## src/rtl/pcmd_parser_gen2.sv

```systemverilog
// pcmd_parser_gen2: queued command parser. Commands are buffered in a small
// FIFO and then decoded one at a time. A command either updates the local
// per-channel configuration (mux select, clock enable) or is forwarded to a
// single downstream channel. Every command ends with exactly one response.
//
// Handshakes: a transfer happens on a rising sys_clk edge where valid and
// ready are both high. A valid, once raised, stays high with its payload
// unchanged until that transfer happens. Ready may toggle freely and never
// depends on valid within the same cycle.
module pcmd_parser_gen2 #(
    parameter int NUM_CH  = 4,
    parameter int ARG_W   = 8,
    parameter int DEPTH   = 8,
    parameter int TIMEOUT = 255,
    parameter int CH_W    = 4
) (
    input  logic                    sys_clk,
    input  logic                    sys_rst,
    input  logic                    cmd_in_valid,
    output logic                    cmd_in_ready,
    input  logic [3:0]              cmd_in_op,
    input  logic [CH_W-1:0]         cmd_in_ch,
    input  logic [ARG_W-1:0]        cmd_in_arg,
    output logic [$clog2(DEPTH):0]  cmd_level,
    output logic [NUM_CH-1:0]       ch_op_valid,
    input  logic [NUM_CH-1:0]       ch_op_ready,
    output logic                    ch_op_wr,
    output logic [ARG_W-1:0]        ch_op_data,
    input  logic [NUM_CH*ARG_W-1:0] ch_rdata,
    output logic [2*NUM_CH-1:0]     mux_sel,
    output logic [NUM_CH-1:0]       ch_clk_en,
    output logic                    rsp_valid,
    input  logic                    rsp_ready,
    output logic [1:0]              rsp_code,
    output logic [ARG_W-1:0]        rsp_data,
    output logic [7:0]              illegal_cnt
);

    localparam int PTR_W = $clog2(DEPTH);
    localparam int LVL_W = PTR_W + 1;
    localparam int TMR_W = $clog2(TIMEOUT + 1);

    localparam logic [3:0] OP_NOP    = 4'h0;
    localparam logic [3:0] OP_WRITE  = 4'h1;
    localparam logic [3:0] OP_READ   = 4'h2;
    localparam logic [3:0] OP_MUXCFG = 4'h3;
    localparam logic [3:0] OP_CLKEN  = 4'h4;

    localparam logic [1:0] RSP_OK       = 2'd0;
    localparam logic [1:0] RSP_ILLEGAL  = 2'd1;
    localparam logic [1:0] RSP_TIMEOUT  = 2'd2;
    localparam logic [1:0] RSP_DISABLED = 2'd3;

    typedef enum logic [1:0] {
        ST_IDLE = 2'd0,
        ST_EXEC = 2'd1,
        ST_WAIT = 2'd2,
        ST_RESP = 2'd3
    } state_t;

    state_t state_q, state_d;

    // Command queue storage and bookkeeping
    logic [3:0]       op_mem  [DEPTH];
    logic [CH_W-1:0]  ch_mem  [DEPTH];
    logic [ARG_W-1:0] arg_mem [DEPTH];
    logic [PTR_W-1:0] wr_ptr_q, wr_ptr_d;
    logic [PTR_W-1:0] rd_ptr_q, rd_ptr_d;
    logic [LVL_W-1:0] level_q, level_d;
    logic             cmd_in_ready_q, cmd_in_ready_d;
    logic             push, pop;

    // Command being executed
    logic [3:0]       cmd_op_q, cmd_op_d;
    logic [CH_W-1:0]  cmd_ch_q, cmd_ch_d;
    logic [ARG_W-1:0] cmd_arg_q, cmd_arg_d;

    // Registered outputs and timer
    logic [NUM_CH-1:0]   ch_op_valid_q, ch_op_valid_d;
    logic                ch_op_wr_q, ch_op_wr_d;
    logic [ARG_W-1:0]    ch_op_data_q, ch_op_data_d;
    logic [2*NUM_CH-1:0] mux_sel_q, mux_sel_d;
    logic [NUM_CH-1:0]   ch_clk_en_q, ch_clk_en_d;
    logic                rsp_valid_q, rsp_valid_d;
    logic [1:0]          rsp_code_q, rsp_code_d;
    logic [ARG_W-1:0]    rsp_data_q, rsp_data_d;
    logic [7:0]          illegal_cnt_q, illegal_cnt_d;
    logic [TMR_W-1:0]    timer_q, timer_d;

    // Decoded view of the addressed channel
    logic [NUM_CH-1:0] sel_onehot;
    logic              sel_en;
    logic              sel_ready;
    logic [ARG_W-1:0]  sel_rdata;
    logic              ch_in_range;

    // Decode the command channel; an out-of-range index selects nothing
    always_comb begin
        sel_onehot = '0;
        sel_en     = 1'b0;
        sel_ready  = 1'b0;
        sel_rdata  = '0;
        for (int c = 0; c < NUM_CH; c++) begin
            if (cmd_ch_q == CH_W'(c)) begin
                sel_onehot[c] = 1'b1;
                sel_en        = ch_clk_en_q[c];
                sel_ready     = ch_op_ready[c];
                sel_rdata     = ch_rdata[c*ARG_W +: ARG_W];
            end
        end
    end

    assign ch_in_range = |sel_onehot;

    assign push = cmd_in_valid && cmd_in_ready_q;
    assign pop  = (state_q == ST_IDLE) && (level_q != '0);

    // Queue pointers and occupancy; ready is registered from the next level
    always_comb begin
        wr_ptr_d = wr_ptr_q;
        rd_ptr_d = rd_ptr_q;
        level_d  = level_q;
        if (push) wr_ptr_d = wr_ptr_q + 1'b1;
        if (pop)  rd_ptr_d = rd_ptr_q + 1'b1;
        if (push && !pop)      level_d = level_q + 1'b1;
        else if (!push && pop) level_d = level_q - 1'b1;
        cmd_in_ready_d = (level_d != LVL_W'(DEPTH));
    end

    // Queue storage needs no reset: level and pointers define valid entries
    always_ff @(posedge sys_clk) begin
        if (push) begin
            op_mem[wr_ptr_q]  <= cmd_in_op;
            ch_mem[wr_ptr_q]  <= cmd_in_ch;
            arg_mem[wr_ptr_q] <= cmd_in_arg;
        end
    end

    // Command FSM: next state and all registered outputs
    always_comb begin
        state_d       = state_q;
        cmd_op_d      = cmd_op_q;
        cmd_ch_d      = cmd_ch_q;
        cmd_arg_d     = cmd_arg_q;
        ch_op_valid_d = ch_op_valid_q;
        ch_op_wr_d    = ch_op_wr_q;
        ch_op_data_d  = ch_op_data_q;
        mux_sel_d     = mux_sel_q;
        ch_clk_en_d   = ch_clk_en_q;
        rsp_valid_d   = rsp_valid_q;
        rsp_code_d    = rsp_code_q;
        rsp_data_d    = rsp_data_q;
        illegal_cnt_d = illegal_cnt_q;
        timer_d       = timer_q;

        case (state_q)
            ST_IDLE: begin
                if (pop) begin
                    cmd_op_d  = op_mem[rd_ptr_q];
                    cmd_ch_d  = ch_mem[rd_ptr_q];
                    cmd_arg_d = arg_mem[rd_ptr_q];
                    state_d   = ST_EXEC;
                end
            end

            ST_EXEC: begin
                // Most outcomes respond immediately; the launch case overrides
                state_d     = ST_RESP;
                rsp_valid_d = 1'b1;
                rsp_code_d  = RSP_OK;
                rsp_data_d  = '0;
                if (cmd_op_q > OP_CLKEN || (cmd_op_q != OP_NOP && !ch_in_range)) begin
                    rsp_code_d = RSP_ILLEGAL;
                    if (illegal_cnt_q != 8'hFF) illegal_cnt_d = illegal_cnt_q + 8'd1;
                end else if (cmd_op_q == OP_MUXCFG) begin
                    for (int c = 0; c < NUM_CH; c++) begin
                        if (sel_onehot[c]) mux_sel_d[2*c +: 2] = cmd_arg_q[1:0];
                    end
                end else if (cmd_op_q == OP_CLKEN) begin
                    for (int c = 0; c < NUM_CH; c++) begin
                        if (sel_onehot[c]) ch_clk_en_d[c] = cmd_arg_q[0];
                    end
                end else if (cmd_op_q != OP_NOP) begin
                    if (!sel_en) begin
                        rsp_code_d = RSP_DISABLED;
                    end else begin
                        rsp_valid_d   = 1'b0;
                        ch_op_valid_d = sel_onehot;
                        ch_op_wr_d    = (cmd_op_q == OP_WRITE);
                        ch_op_data_d  = cmd_arg_q;
                        timer_d       = '0;
                        state_d       = ST_WAIT;
                    end
                end
            end

            ST_WAIT: begin
                // Ready on the final timer edge still wins over the timeout
                if (sel_ready) begin
                    ch_op_valid_d = '0;
                    rsp_valid_d   = 1'b1;
                    rsp_code_d    = RSP_OK;
                    rsp_data_d    = (cmd_op_q == OP_READ) ? sel_rdata : '0;
                    state_d       = ST_RESP;
                end else if (timer_q == TMR_W'(TIMEOUT - 1)) begin
                    ch_op_valid_d = '0;
                    rsp_valid_d   = 1'b1;
                    rsp_code_d    = RSP_TIMEOUT;
                    rsp_data_d    = '0;
                    timer_d       = timer_q + 1'b1;
                    state_d       = ST_RESP;
                end else begin
                    timer_d = timer_q + 1'b1;
                end
            end

            ST_RESP: begin
                if (rsp_ready) begin
                    rsp_valid_d = 1'b0;
                    state_d     = ST_IDLE;
                end
            end

            default: state_d = ST_IDLE;
        endcase
    end

    // State and output registers with asynchronous reset
    always_ff @(posedge sys_clk or posedge sys_rst) begin
        if (sys_rst) begin
            state_q        <= ST_IDLE;
            wr_ptr_q       <= '0;
            rd_ptr_q       <= '0;
            level_q        <= '0;
            cmd_in_ready_q <= 1'b1;
            cmd_op_q       <= '0;
            cmd_ch_q       <= '0;
            cmd_arg_q      <= '0;
            ch_op_valid_q  <= '0;
            ch_op_wr_q     <= 1'b0;
            ch_op_data_q   <= '0;
            mux_sel_q      <= '0;
            ch_clk_en_q    <= '0;
            rsp_valid_q    <= 1'b0;
            rsp_code_q     <= '0;
            rsp_data_q     <= '0;
            illegal_cnt_q  <= '0;
            timer_q        <= '0;
        end else begin
            state_q        <= state_d;
            wr_ptr_q       <= wr_ptr_d;
            rd_ptr_q       <= rd_ptr_d;
            level_q        <= level_d;
            cmd_in_ready_q <= cmd_in_ready_d;
            cmd_op_q       <= cmd_op_d;
            cmd_ch_q       <= cmd_ch_d;
            cmd_arg_q      <= cmd_arg_d;
            ch_op_valid_q  <= ch_op_valid_d;
            ch_op_wr_q     <= ch_op_wr_d;
            ch_op_data_q   <= ch_op_data_d;
            mux_sel_q      <= mux_sel_d;
            ch_clk_en_q    <= ch_clk_en_d;
            rsp_valid_q    <= rsp_valid_d;
            rsp_code_q     <= rsp_code_d;
            rsp_data_q     <= rsp_data_d;
            illegal_cnt_q  <= illegal_cnt_d;
            timer_q        <= timer_d;
        end
    end

    assign cmd_in_ready = cmd_in_ready_q;
    assign cmd_level    = level_q;
    assign ch_op_valid  = ch_op_valid_q;
    assign ch_op_wr     = ch_op_wr_q;
    assign ch_op_data   = ch_op_data_q;
    assign mux_sel      = mux_sel_q;
    assign ch_clk_en    = ch_clk_en_q;
    assign rsp_valid    = rsp_valid_q;
    assign rsp_code     = rsp_code_q;
    assign rsp_data     = rsp_data_q;
    assign illegal_cnt  = illegal_cnt_q;

endmodule

```

## config.mk

```make
export PLATFORM = asap7
export DESIGN_NAME = pcmd_parser_gen2
export DESIGN_NICKNAME = d
export VERILOG_FILES = /design/src/rtl/pcmd_parser_gen2.sv
export SDC_FILE = /design/constraint.sdc
export NUM_CORES = 1
export LEC_CHECK = 0
export ABC_AREA = 1
export BUFFER_PORTS_ARGS = -buffer_cell BUFx2_ASAP7_75t_R
export CAP_MARGIN = 20
export CELL_PAD_IN_SITES_DETAIL_PLACEMENT = 0
export CELL_PAD_IN_SITES_GLOBAL_PLACEMENT = 1
export CORE_AREA = 2 2 20.4 20.6
export CORNER = TC
export CTS_BUF_LIST = BUFx2_ASAP7_75t_R BUFx4_ASAP7_75t_R BUFx8_ASAP7_75t_R
export DETAILED_ROUTE_END_ITERATION = 10
export DIE_AREA = 0 0 22.4 22.6
export PLACE_DENSITY_LB_ADDON = 0.1
export SLEW_MARGIN = 10
export SYNTH_ARGS = -nofsm -noshare
export SYNTH_HDL_FRONTEND = slang
export SYNTH_SLANG_ARGS = --single-unit
export TNS_END_PERCENT = 30
```

## constraint.sdc

```tcl
# times in ps, capacitances in fF
create_clock -name sys_clk -period 840 [get_ports sys_clk]
set_input_delay 126 -clock sys_clk [delete_from_list [all_inputs] [get_ports sys_clk]]
set_output_delay 126 -clock sys_clk [all_outputs]
set_load 1 [all_outputs]
```

# Word level (Yosys, flattened, before mapping)
# Memory sizes are Yosys's and may differ from the RTL's. A register that Yosys moved wholly into a read port is not among the register bits.
# Cells that the tools add are included.
word_totals:
  reg_bits: 65
  ram_bits: 128
  input_bits: 56
  out_inout_bits: 49
  wordCells: 154
  n_memories: 3
op_classes:
  addsub: 6
  n_lt_le_gt_ge: 1
  eq_ne: 22
  n_mux: 66
  n_bitwise: 3
  n_reduce_logical: 32
memory_table:
  columns: ["name", "words", "width", "rd", "rd_clocked_by_memory_dff", "wr", "line_no", "text"]
  rows:
  - ["arg_mem", 8, 8, 1, 1, 1, "66", "logic [ARG_W-1:0] arg_mem [DEPTH];"]
  - ["ch_mem", 8, 4, 1, 1, 1, "65", "logic [CH_W-1:0] ch_mem [DEPTH];"]
  - ["op_mem", 8, 4, 1, 1, 1, "64", "logic [3:0] op_mem [DEPTH];"]
ops:
  columns: ["op", "n"]
  rows:
  - ["$mux W8", 13]
  - ["$mux W4", 9]
  - ["$pmux W8 S2", 2]
  - ["$mux W1", 27]
  - ["$mux W2", 11]
  - ["$reduce_and A5 Y1", 4]
  - ["$add A8 B1 Y8 const B", 2]
  - ["$eq A4 B2 Y1 const B", 4]
  - ["$ne A2 B2 Y1 const B", 8]
  - ["$reduce_and A4 Y1", 4]
  - ["$reduce_and A7 Y1", 2]
  - ["$reduce_and A3 Y1", 3]
  - ["$eq A4 B1 Y1 const B", 2]
  - ["$eq A8 B8 Y1 const B", 1]
  - ["$ne A8 B8 Y1 const B", 1]
  - ["$pmux W2 S4", 1]
  - ["$pmux W4 S2", 1]
  - ["$reduce_bool A4 Y1", 2]
  - ["$add A3 B1 Y3 const B", 2]
  - ["$reduce_and A6 Y1", 1]
  - ["$logic_and A1 B1 Y1", 5]
  - ["$add A4 B1 Y4 const B", 1]
  - ["$eq A2 B2 Y1 const B", 2]
  - ["$eq A4 B3 Y1 const B", 1]
  - ["16 further kinds", 21]

# Depth between registers and ports, before layout
# Gate-level depths: netlist (run 1).
depth:
  depth_word: 11
  mapped_depth: 12
  mapped_depth_nobuf: 10

# Worst setup path after synthesis (run 1)
# OpenSTA, ideal clock, no wires.
synth_timing:
  kind: "input to register"
  startpoint: "input port cmd_in_valid"
  endpoint: "memory ch_mem[7][3]"
  t_arrival_ps: 310.0
  slack_ps: 510.0
  stages: 7
  n_path_buf: 1
  cell_sequence: "NAND2x1 > NOR2x1 > NAND2x1 > NOR2x1 > BUFx2 > NOR2x1 > AO21x1"
synth_between:
  elab_chain_cells: 3
synth_rtl:
  columns: ["item", "line_no", "text"]
  rows:
  - ["from (decl)", "19", "input logic cmd_in_valid,"]
  - ["$logic_and A1 B1 Y1", "115", "assign push = cmd_in_valid && cmd_in_ready_q;"]
  - ["$mux W1", "132", "if (push) begin"]
  - ["$mux W1 (implied by the code)", "134", "ch_mem[wr_ptr_q] <= cmd_in_ch;"]
  - ["to (decl)", "65", null]
# No other way between the ends.

==> results of run 1 <==
## stage by stage
stage | area [sq um] | instances | hold WS, ps | setup WS [ps]
final | 166 | 1415 | 44.7 | 383
after global routing | 166 | 1415 | 38.9 | 364
after CTS | 166 | 1415 | 41.4 | 385
after detailed placement | 160 | 1368 | 56.4 | 396
after global placement | 160 | 1368 | 55.1 | 400
after floorplan | 153 | 1178 | 54.0 | 405
## cell type report
cell class	instances	share of cell area, %
Timing Repair Buffer	116	5.19
Tie cell	81	2.13
Sequential cell	209	40.9
Tap cell	136	2.38
Multi-Input combinational cell	731	43.2
Inverter	95	2.59
Clock inverter	5	0.158
Clock buffer	42	3.46
## registers in the layout, summed over array words and instances, names as in the netlist
register      cells
cmd_ch_q          4
rd_ptr_q          3
illegal_cnt       8
state_q           2
mux_sel           8
ch_op_wr          1
timer_q           8
cmd_op_q          4
ch_op_data        8
rsp_valid         1
rsp_data          8
cmd_level         4
ch_op_valid       4
arg_mem          64
rsp_code          2
cmd_in_ready      1
ch_mem           32
op_mem           32
wr_ptr_q          3
cmd_arg_q         8
ch_clk_en         4
## worst max path at each step
stage,end,depth (start not counted),slack (ps),start
after floorplan,cmd_in_ready,1,405,sys_rst
after global placement,cmd_arg_q[7],5,400,rd_ptr_q[1]
after detailed placement,cmd_arg_q[7],5,396,rd_ptr_q[1]
after CTS,cmd_arg_q[7],5,385,rd_ptr_q[1]
after global routing,cmd_arg_q[3],5,364,rd_ptr_q[1]
final,cmd_arg_q[3],5,383,rd_ptr_q[1]
## layer usage
layer  GRT usage (%)  vias up
M7                 0        -
M6                 0        0
M5              1.53        0
M4              1.71       72
M3              15.2      387
M2              19.0     5565
M1                 -     3908
## kinds of logic (layout without fill, tap and decap cells)
kind of cell / Yosys count / in the layout
XOR/XNOR: 14 / 14
AO/OA/AOI/OAI: 363 / 363
other: 1 / 81
flip-flops: 209 / 209
buffers and inverters: 157 / 258
AND/OR/NAND/NOR: 354 / 354
## synthesized netlist by cell type (11+ instances only)
master | instances | area [sq um]
AND3x1 | 26 | 2.27
OAI21x1 | 38 | 4.43
AOI21x1 | 11 | 1.28
INVx1 | 90 | 3.94
NAND3x1 | 16 | 2.57
AND4x1 | 13 | 1.33
NAND2x1 | 74 | 6.47
DFFHQNx1 | 128 | 37.3
NOR2x1 | 173 | 15.1
BUFx2 | 48 | 3.50
AO21x1 | 225 | 19.7
OA21x2 | 45 | 4.59
DFFASRHQNx1 | 81 | 30.7
OR3x1 | 32 | 2.80
XOR2x2 | 13 | 2.08
OAI22x1 | 25 | 3.65
## report_power, final
part | internal, W | leakage (nW) | switching (W)
clock | 0.000125 | 7.59 | 0.000104
sequential | 0.000491 | 42.2 | 0.000118
combinational | 0.000314 | 72.8 | 0.000347
total | 0.000931 | 123 | 0.000569
## placed cells by master (no fill, tap or decap), types with 2 or more instances in the layout
cell	Yosys	layout
OAI22x1	25	25
DFFHQNx1	128	128
BUFx2	48	116
INVx1	90	91
XOR2x2	13	13
AO21x1	225	225
AOI22x1	8	8
NOR2x1	173	173
BUFx3	9	12
INVx3	2	2
BUFx8	0	25
NOR2x2	2	2
BUFx4	0	5
OA21x2	45	45
TIEHIx1	1	81
OR3x1	32	32
INVx2	2	6
AND4x1	13	13
OAI21x1	38	38
NAND2x1	74	74
OA211x2	5	5
AOI21x1	11	11
NAND3x1	16	16
AND3x1	26	26
DFFASRHQNx1	81	81
NAND2x2	7	7
NOR3x2	2	2
AND2x2	7	7
AO32x1	4	4
==> impl_metrics.toml, run 1 <==
[clock_tree]
cts_tree = "done"
insertion_delay_ps = 98
cts_buffers = 26
post_cts_resized = 0
path_clk_slew_ps = 16
post-cts-setup-buffers = 0
htreeDepth = 1
cts.sinks = 209
clockRootBuffer = "BUFx4"
postCtsHoldBufs = 0
cts.path.max_buffers = 3

[status]
status = "complete, no violations"

[timing]
fin_crit_sh_pct = 54.4
relSlewSlack_pct = 15.6
min_period_ps = 457
worstMarginPinSlew_ps = 270
setup_viol = 0
rsz0062_at_grt = "no"
fmax_mhz = 2190
finalSetupTns_ps = 0
final.setup_skew_ps = 7.54
slew_viol_final = 0
hold_viol = 0

[power]
ir_worst_vdd_mv = 2.21
leakage_nw = 123
power_density_nw_per_um2 = 9020
power_w = 0.00150

[route]
firstDrtPassIters = 3
top_layer_used = "M5"
drtIter0Drc = 193
vias = 9932
route.m4.wl_um = 221
antenna_left = 0
wl_mm = 3.33
drt-m2-wl_mm = 1.47
vias_per_cell = 7.02
drc = 0
wl_m3_mm = 1.54
wl_per_cell_um = 2.35

[floorplan]
die_h_um = 22.6
dieArea_sq_um = 506
coreArea_sq_um = 336
start_util_pct = 44.4
dieWidth_um = 22.4
rows = 68
ioPinCount = 105

[cells_and_area]
drive_gt1_share_pct = 19.6
final_util_pct = 49.5
multi_input_area_sq_um = 71.8
fill_cells = 1781
antennaDiodeCount = 0
regArea_sq_um = 68.0
syn_to_final_growth_pct = 11.4
layout.nets = 1316

[yosys]
synthXorXnorAreaFrac_pct = 1.50
yosys.area_share.simple_pct = 22.3
synthCells = 1098
async_reset_ff_share_pct = 38.8
synth_area_sq_um = 149
synth-seq-cells = 209
synth_comb_area_leader = "compound AO/OA/AOI/OAI gates"
synthAdderAreaFrac_pct = 0
yosysSeqAreaShare_pct = 45.6
synth_flop_cell = "DFFHQNx1"
synth.avg_cell_area_sq_um = 0.136
yosys_warnings = 1
synthDistinctLibCells = 35
synth_compound_area_share_pct = 24.3

[setup_path]
path_common_cell = "AO21x1"
r2r-start = "rd_ptr_q[1]"
path_cells = "INVx1 > AO21x1 > AO21x1 > OA211x2 > OAI22x1"
critPathSlowestCell = "INVx1"
critPathRequiredTime_ps = 910
slowest_delay_ps = 159
r2r_slack_ps = 383
arrival_ps = 527
reg2reg_to = "cmd_arg_q[3]"
startpoint_type = "flip-flop"
worstSetupEndpointType = "flip-flop"
crit_type = "reg2reg"
cp_top_family = "buffers and inverters"
reg2reg_depth = 5
path_buf_inv = 1
cp_max_fo = 32

[grt]
grt_max_degree = 66
grt_pass1_wl_mm = 5.05
track_usage_pct = 7.71
overflow = 0
grt_pass1_vias = 8861

[placed_design]
io_buffers = 104
place_hpwl_mm = 2.18
place.gp.congestion = 0.547

[min_path]
hold_path.class = "in2async"

[job]
cap_violations = 0
(Power assumes the default switching activity.)
==> run 2, diff against run 1 <==
Settings changed: ABC_AREA 1 to 0, CORE_AREA 2 2 20.4 20.6 to 2 2 20.5 20.7, DIE_AREA 0 0 22.4 22.6 to 0 0 22.5 22.7.
Clock period 840 ps to 375 ps, I/O delays scaled along.
==> impl_metrics.toml, run 2 <==
[cells_and_area]
layout_common_cells = "169 x NAND2x1, 150 x INVx1, 150 x BUFx2"
layout_commonest_cell = "NAND2x1"
regMostFlops = "arg_mem"
final_util_pct = 49.9
syn_to_final_growth_pct = 13.8
stdcell_area_sq_um = 169
fill_cells = 1861
antennaDiodeCount = 0
drive_gt1_share_pct = 31.3
largest_reg_flops = 64
layout.nets = 1378
top_regs = "arg_mem: 64 flops, ch_mem: 32 flops, op_mem: 32 flops"

[clock_tree]
path_clk_slew_ps = 15
post-cts-setup-buffers = 0
cts_buffers = 26
cts_tree = "done"
clockRootBuffer = "BUFx4"
cts.path.max_buffers = 3
htreeDepth = 1
cts.sinks = 209
insertion_delay_ps = 100
post_cts_resized = 0

[timing]
fmax_mhz = 3010
rsz0062_at_grt = "no"
relSlewSlack_pct = 37.4
slew_viol_final = 0
worst_slack_ps = 43.2
fin_crit_sh_pct = 88.5
setup_viol = 0
worstMarginPinSlew_ps = 200
min_period_ps = 332
finalSetupTns_ps = 0
hold_viol = 0
final.setup_skew_ps = 9.36

[yosys]
synthDistinctLibCells = 37
post-synth-top-count-cell = "NAND2x1"
synthCells = 1121
synth_flop_cell = "DFFHQNx1"
yosys.area_share.simple_pct = 22.4
synthDominantCellAreaShare_pct = 25.2
synth.avg_cell_area_sq_um = 0.132
yosysSeqAreaShare_pct = 45.9
yosysTopAreaCell = "DFFHQNx1"
synthXorXnorAreaFrac_pct = 1.64
synth_comb_area_leader = "simple AND/OR/NAND/NOR gates"
synth_area_sq_um = 148
synth_commonest_cells = "169 x NAND2x1, 151 x INVx1, 128 x DFFHQNx1"
yosys_warnings = 1
async_reset_ff_share_pct = 38.8
synth_compound_area_share_pct = 21.9
synth-seq-cells = 209
yosys-top-cells-area = "DFFHQNx1 25%, DFFASRHQNx1 21%, NAND2x1 10%"
synthAdderAreaFrac_pct = 0

[grt]
grt_max_degree = 82
grt_pass1_vias = 8803
gr-usage-m2_pct = 17.9
m3_usage_pct = 14.2
grt.busiest_layer = "M2"
track_usage_pct = 7.21
overflow = 0
grt_use_m4_pct = 1.68
grt_pass1_wl_mm = 4.79

[job]
cap_violations = 0

[power]
switching_power_w = 0.00116
leakage_nw = 128
pwr-share-clk_pct = 15.4
seqPwrFrac_pct = 40.3
switching_share_pct = 35.0
power_w = 0.00331
ir_worst_vdd_mv = 5.61
power_density_nw_per_um2 = 19600
combPwrFrac_pct = 44.3
intPower_w = 0.00215

[route]
drc = 0
antenna_left = 0
vias_per_cell = 6.86
drtIter0Drc = 180
firstDrtPassIters = 4
vias = 10108
wl_mm = 3.14
wl_per_cell_um = 2.13

[setup_path]
reg2reg_depth = 6
critPathRequiredTime_ps = 453
arrival_ps = 410
crit_type = "reg2reg"
cp_max_fo = 10
worstSetupEndpointType = "flip-flop"
startpoint_type = "flip-flop"

[placed_design]
io_buffers = 104
placed_area_sq_um = 160
place_hpwl_mm = 2.10
place.gp.congestion = 0.544
pre_cts_slack_ps = 45.7

[min_path]
hold_path_depth = 3
hold_path.class = "in2reg"

[floorplan]
dieArea_sq_um = 511
coreArea_sq_um = 338
die_h_um = 22.7
ioPinCount = 105
dieWidth_um = 22.5
start_util_pct = 43.8
rows = 68

[status]
status = "complete, no violations"
==> run 2: cell count changes after synthesis, moves of 15 or more <==
cell and delta:
AO21x1 -146, OA21x2 +58, AO22x1 +15, OAI21x1 -30, NOR2x1 -110, INVx1 +61
NAND2x1 +95, OR3x1 +28, OAI22x1 -25, OA211x2 +65
==> run 2: repair_timing <==
| item | CTS | global route |
|---|---|---|
| hold buffers | 25 | 8 |
| endpoints found under the hold margin | 155 | 11 |
| setup endpoints to repair | 0 | 0 |
==> run 2: power groups by stage <==
stage / sequential [W] / clock, W / combinational (W)
after global routing: 0.00135 / 0.000544 / 0.00155
final: 0.00133 / 0.000510 / 0.00146
after floorplan: 0.00131 / 0 / 0.00132
after CTS: 0.00133 / 0.000521 / 0.00147
after detailed placement: 0.00135 / 0 / 0.00146
after global placement: 0.00135 / 0 / 0.00146
==> run 2: critical path: stages, from the launching register on <==
cell and delay, ps:
DFFASRHQNx1 93, NAND2x1 14, OA211x2 40, AO21x1 45
AOI21x1 37, OR3x1 44, AO221x1 37
==> run 2: logic make-up (layout without fill, tap and decap cells) <==
group | after synthesis | in the layout
other cells | 1 | 81
flops | 209 | 209
xor+xnor | 15 | 15
buf+inv | 219 | 356
compound gates | 304 | 304
simple gates | 373 | 373
==> run 2: path summary, 6_finish.rpt <==
kind | start | end | slack, ps
max | cmd_ch_q[0] | timer_q[6] | 43
min | ch_rdata[16] | rsp_data[0] | 6
max reg2reg | cmd_ch_q[0] | timer_q[6] | 43
min reg2reg | ch_op_valid[2] | ch_op_valid[2] | 56
max in group asynchronous | sys_rst | cmd_in_ready | 273
min in group asynchronous | sys_rst | wr_ptr_q[0] | 13
==> run 2: through the flow <==
stage,instances,hold WS (ps)
6_report,1474,6.21
5_1_grt,1474,0.180
4_1_cts,1466,0.521
3_5_place_dp,1397,57.3
3_3_place_gp,1397,57.3
2_1_floorplan,1201,54.8
==> run 2: metal layers <==
metal / wire length, um / vias to the layer above
M1: - / 4052
M2: 1370 / 5590
M3: 1460 / 395
M4: 224 / 71
M5: 82 / 0
M6: 0 / 0
M7: 0 / -
==> run 2: final cells by class <==
cell class,count,area (sq um),area share (%)
Sequential cell,209,68.0,40.4
Clock buffer,42,5.80,3.44
Tap cell,136,3.97,2.35
Inverter,153,6.74,4.00
Multi-Input combinational cell,692,68.0,40.4
Timing Repair Buffer,159,12.3,7.31
Clock inverter,2,0.146,0.0865
Tie cell,81,3.54,2.10
==> run 3, diff against run 2 <==
==> constraint.sdc (replaced) <==
# times in ps, capacitances in fF
create_clock -name sys_clk -period 280 [get_ports sys_clk]
set_input_delay 14 -clock sys_clk [delete_from_list [all_inputs] [get_ports sys_clk]]
set_output_delay 14 -clock sys_clk [all_outputs]
set_load 1 [all_outputs]
==> impl_metrics.toml, run 3 (synthesized netlist as in run 2, its figures left out) <==
[setup_path]
r2r-start = "cmd_ch_q[0]"
startpoint_type = "flip-flop"
critPathSlowestCell = "DFFASRHQNx1"
reg2reg_to = "timer_q[5]"
reg2reg_depth = 8
path_cells = "BUFx6f > AND2x4 > AO21x2 > AOI221x1 > BUFx3 > AND5x1 > OR2x2 > AO21x1"
worstSetupEndpointType = "flip-flop"
r2r_slack_ps = -0.4
crit_type = "reg2reg"
cp_max_fo = 6
slowest_delay_ps = 60
arrival_ps = 360
critPathRequiredTime_ps = 360

[clock_tree]
cts_buffers = 27
cts.sinks = 209
cts_tree = "done"
cts.path.max_buffers = 3
path_clk_slew_ps = 15
insertion_delay_ps = 99
clockRootBuffer = "BUFx4"
htreeDepth = 1

[cells_and_area]
top_regs = "arg_mem: 64 flops, ch_mem: 32 flops, op_mem: 32 flops"
layout_commonest_cell = "BUFx2"
antennaDiodeCount = 0
syn_to_final_growth_pct = 25.6
final_cells = 1677
fill_cells = 1865
regMostFlops = "arg_mem"
layout.nets = 1576
drive_gt1_share_pct = 40.8
largest_reg_flops = 64
layout_common_cells = "289 x BUFx2, 168 x NAND2x1, 150 x INVx1"

[route]
vias = 11135
vias_per_cell = 6.64
wl_per_cell_um = 2.06
antenna_left = 0
drtIter0Drc = 244
drc = 0
firstDrtPassIters = 4
wl_mm = 3.45

[grt]
grt_use_m4_pct = 1.49
track_usage_pct = 7.97
grt_max_degree = 33
overflow = 0
gr-usage-m2_pct = 18.7
grt_pass1_vias = 10058
m3_usage_pct = 16.8
grt_pass1_wl_mm = 5.33
grt.busiest_layer = "M2"

[placed_design]
io_buffers = 104
place_hpwl_mm = 2.23
place.gp.congestion = 0.547
pre_cts_slack_ps = -8.92
place_inst = 1453

[power]
leakage_nw = 149
combPwrFrac_pct = 48.3
power_density_nw_per_um2 = 25500
seqPwrFrac_pct = 36.6
ir_worst_vdd_mv = 6.69
switching_share_pct = 34.4
intPower_w = 0.00312
pwr-share-clk_pct = 15.2
switching_power_w = 0.00164

[floorplan]
ioPinCount = 105
dieWidth_um = 22.5
die_h_um = 22.7
rows = 68
coreArea_sq_um = 338
start_util_pct = 43.8
dieArea_sq_um = 511

[timing]
slew_viol_final = 0
fmax_mhz = 3570
worst_slack_ps = -0.436
rsz0062_at_grt = "yes"
setup_viol = 1
whs_ps = 4.35
worstMarginPinSlew_ps = 136
final.setup_skew_ps = 7.73
finalSetupTns_ps = -0.436
fin_crit_sh_pct = 100
hold_viol = 0
min_period_ps = 280
relSlewSlack_pct = 57.4

[status]
violations = "setup timing"
status = "complete, but fails checks"

[min_path]
hold_path_depth = 5
hp-start = "ch_op_ready[1]"
hold_path.class = "in2reg"
hold_end = "rsp_code[1]"

[job]
cap_violations = 0
-- run 3: cell type report --
class | count | area (sq um) | area share (%)
clock buffers | 46 | 6.20 | 3.33
multi-input cells | 693 | 68.7 | 36.9
flip-flops and latches | 209 | 68.0 | 36.6
clock inverters | 4 | 0.248 | 0.133
inverters | 153 | 6.78 | 3.64
well taps | 136 | 3.97 | 2.13
repair buffers | 355 | 28.6 | 15.4
tie cells | 81 | 3.54 | 1.90
-- run 3: how the worst max path moves through the flow --
| stage | endpoint | cells after the start | startpoint | slack [ps] |
|---|---|---|---|---|
| after floorplan | ch_op_valid[1] | 7 | cmd_ch_q[0] | -27 |
| after global routing | timer_q[5] | 8 | cmd_ch_q[0] | -8 |
| after CTS | timer_q[5] | 8 | cmd_ch_q[0] | -2 |
| after global placement | timer_q[5] | 8 | cmd_ch_q[0] | -10 |
| final | timer_q[5] | 8 | cmd_ch_q[0] | -0.4 |
| after detailed placement | timer_q[5] | 8 | cmd_ch_q[0] | -9 |
-- run 3: per-stage QoR --
step           instance area (sq um)  utilization (%)  power, W
3_3_place_gp                     167             49.3   0.00395
2_1_floorplan                    152                -   0.00353
6_report                         186             55.0   0.00475
3_5_place_dp                     167             49.3   0.00395
4_1_cts                          186             54.9   0.00476
5_1_grt                          186             55.0   0.00494
-- run 3: critical path: cells and delay by family, from the launching register on --
| family | cells | cell delay, ps |
|---|---|---|
| AOI/OAI and AO/OA | 3 | 70 |
| buffers and inverters | 2 | 53 |
| and+or+nand+nor | 3 | 78 |
| DFF | 1 | 60 |
-- run 3: layer usage --
metal / wire length [um] / up-vias / share of wire, %
M4: 223 / 79 / 6.5
M1: - / 4455 / -
M6: 0 / 0 / 0
M5: 95 / 2 / 2.8
M3: 1710 / 446 / 50
M2: 1420 / 6153 / 41
M7: 0 / - / 0
-- run 3: repair_timing --
action / CTS / global route
hold buffers: 169 / 0
pin swaps: 7 / 18
setup buffers: 1 / 3
cloned: 0 / 1
endpoints found under the setup margin: 11 / 39
hold endpoints to repair: 173 / 0
gates resized for setup: 3 / 2
-- run 3: power groups by stage --
stage,Combinational [W],Sequential [W],Clock [W]
2_1_floorplan,0.00177,0.00176,0
3_3_place_gp,0.00218,0.00176,0
3_5_place_dp,0.00219,0.00176,0
4_1_cts,0.00228,0.00174,0.000732
5_1_grt,0.00242,0.00176,0.000763
6_report,0.00229,0.00174,0.000720
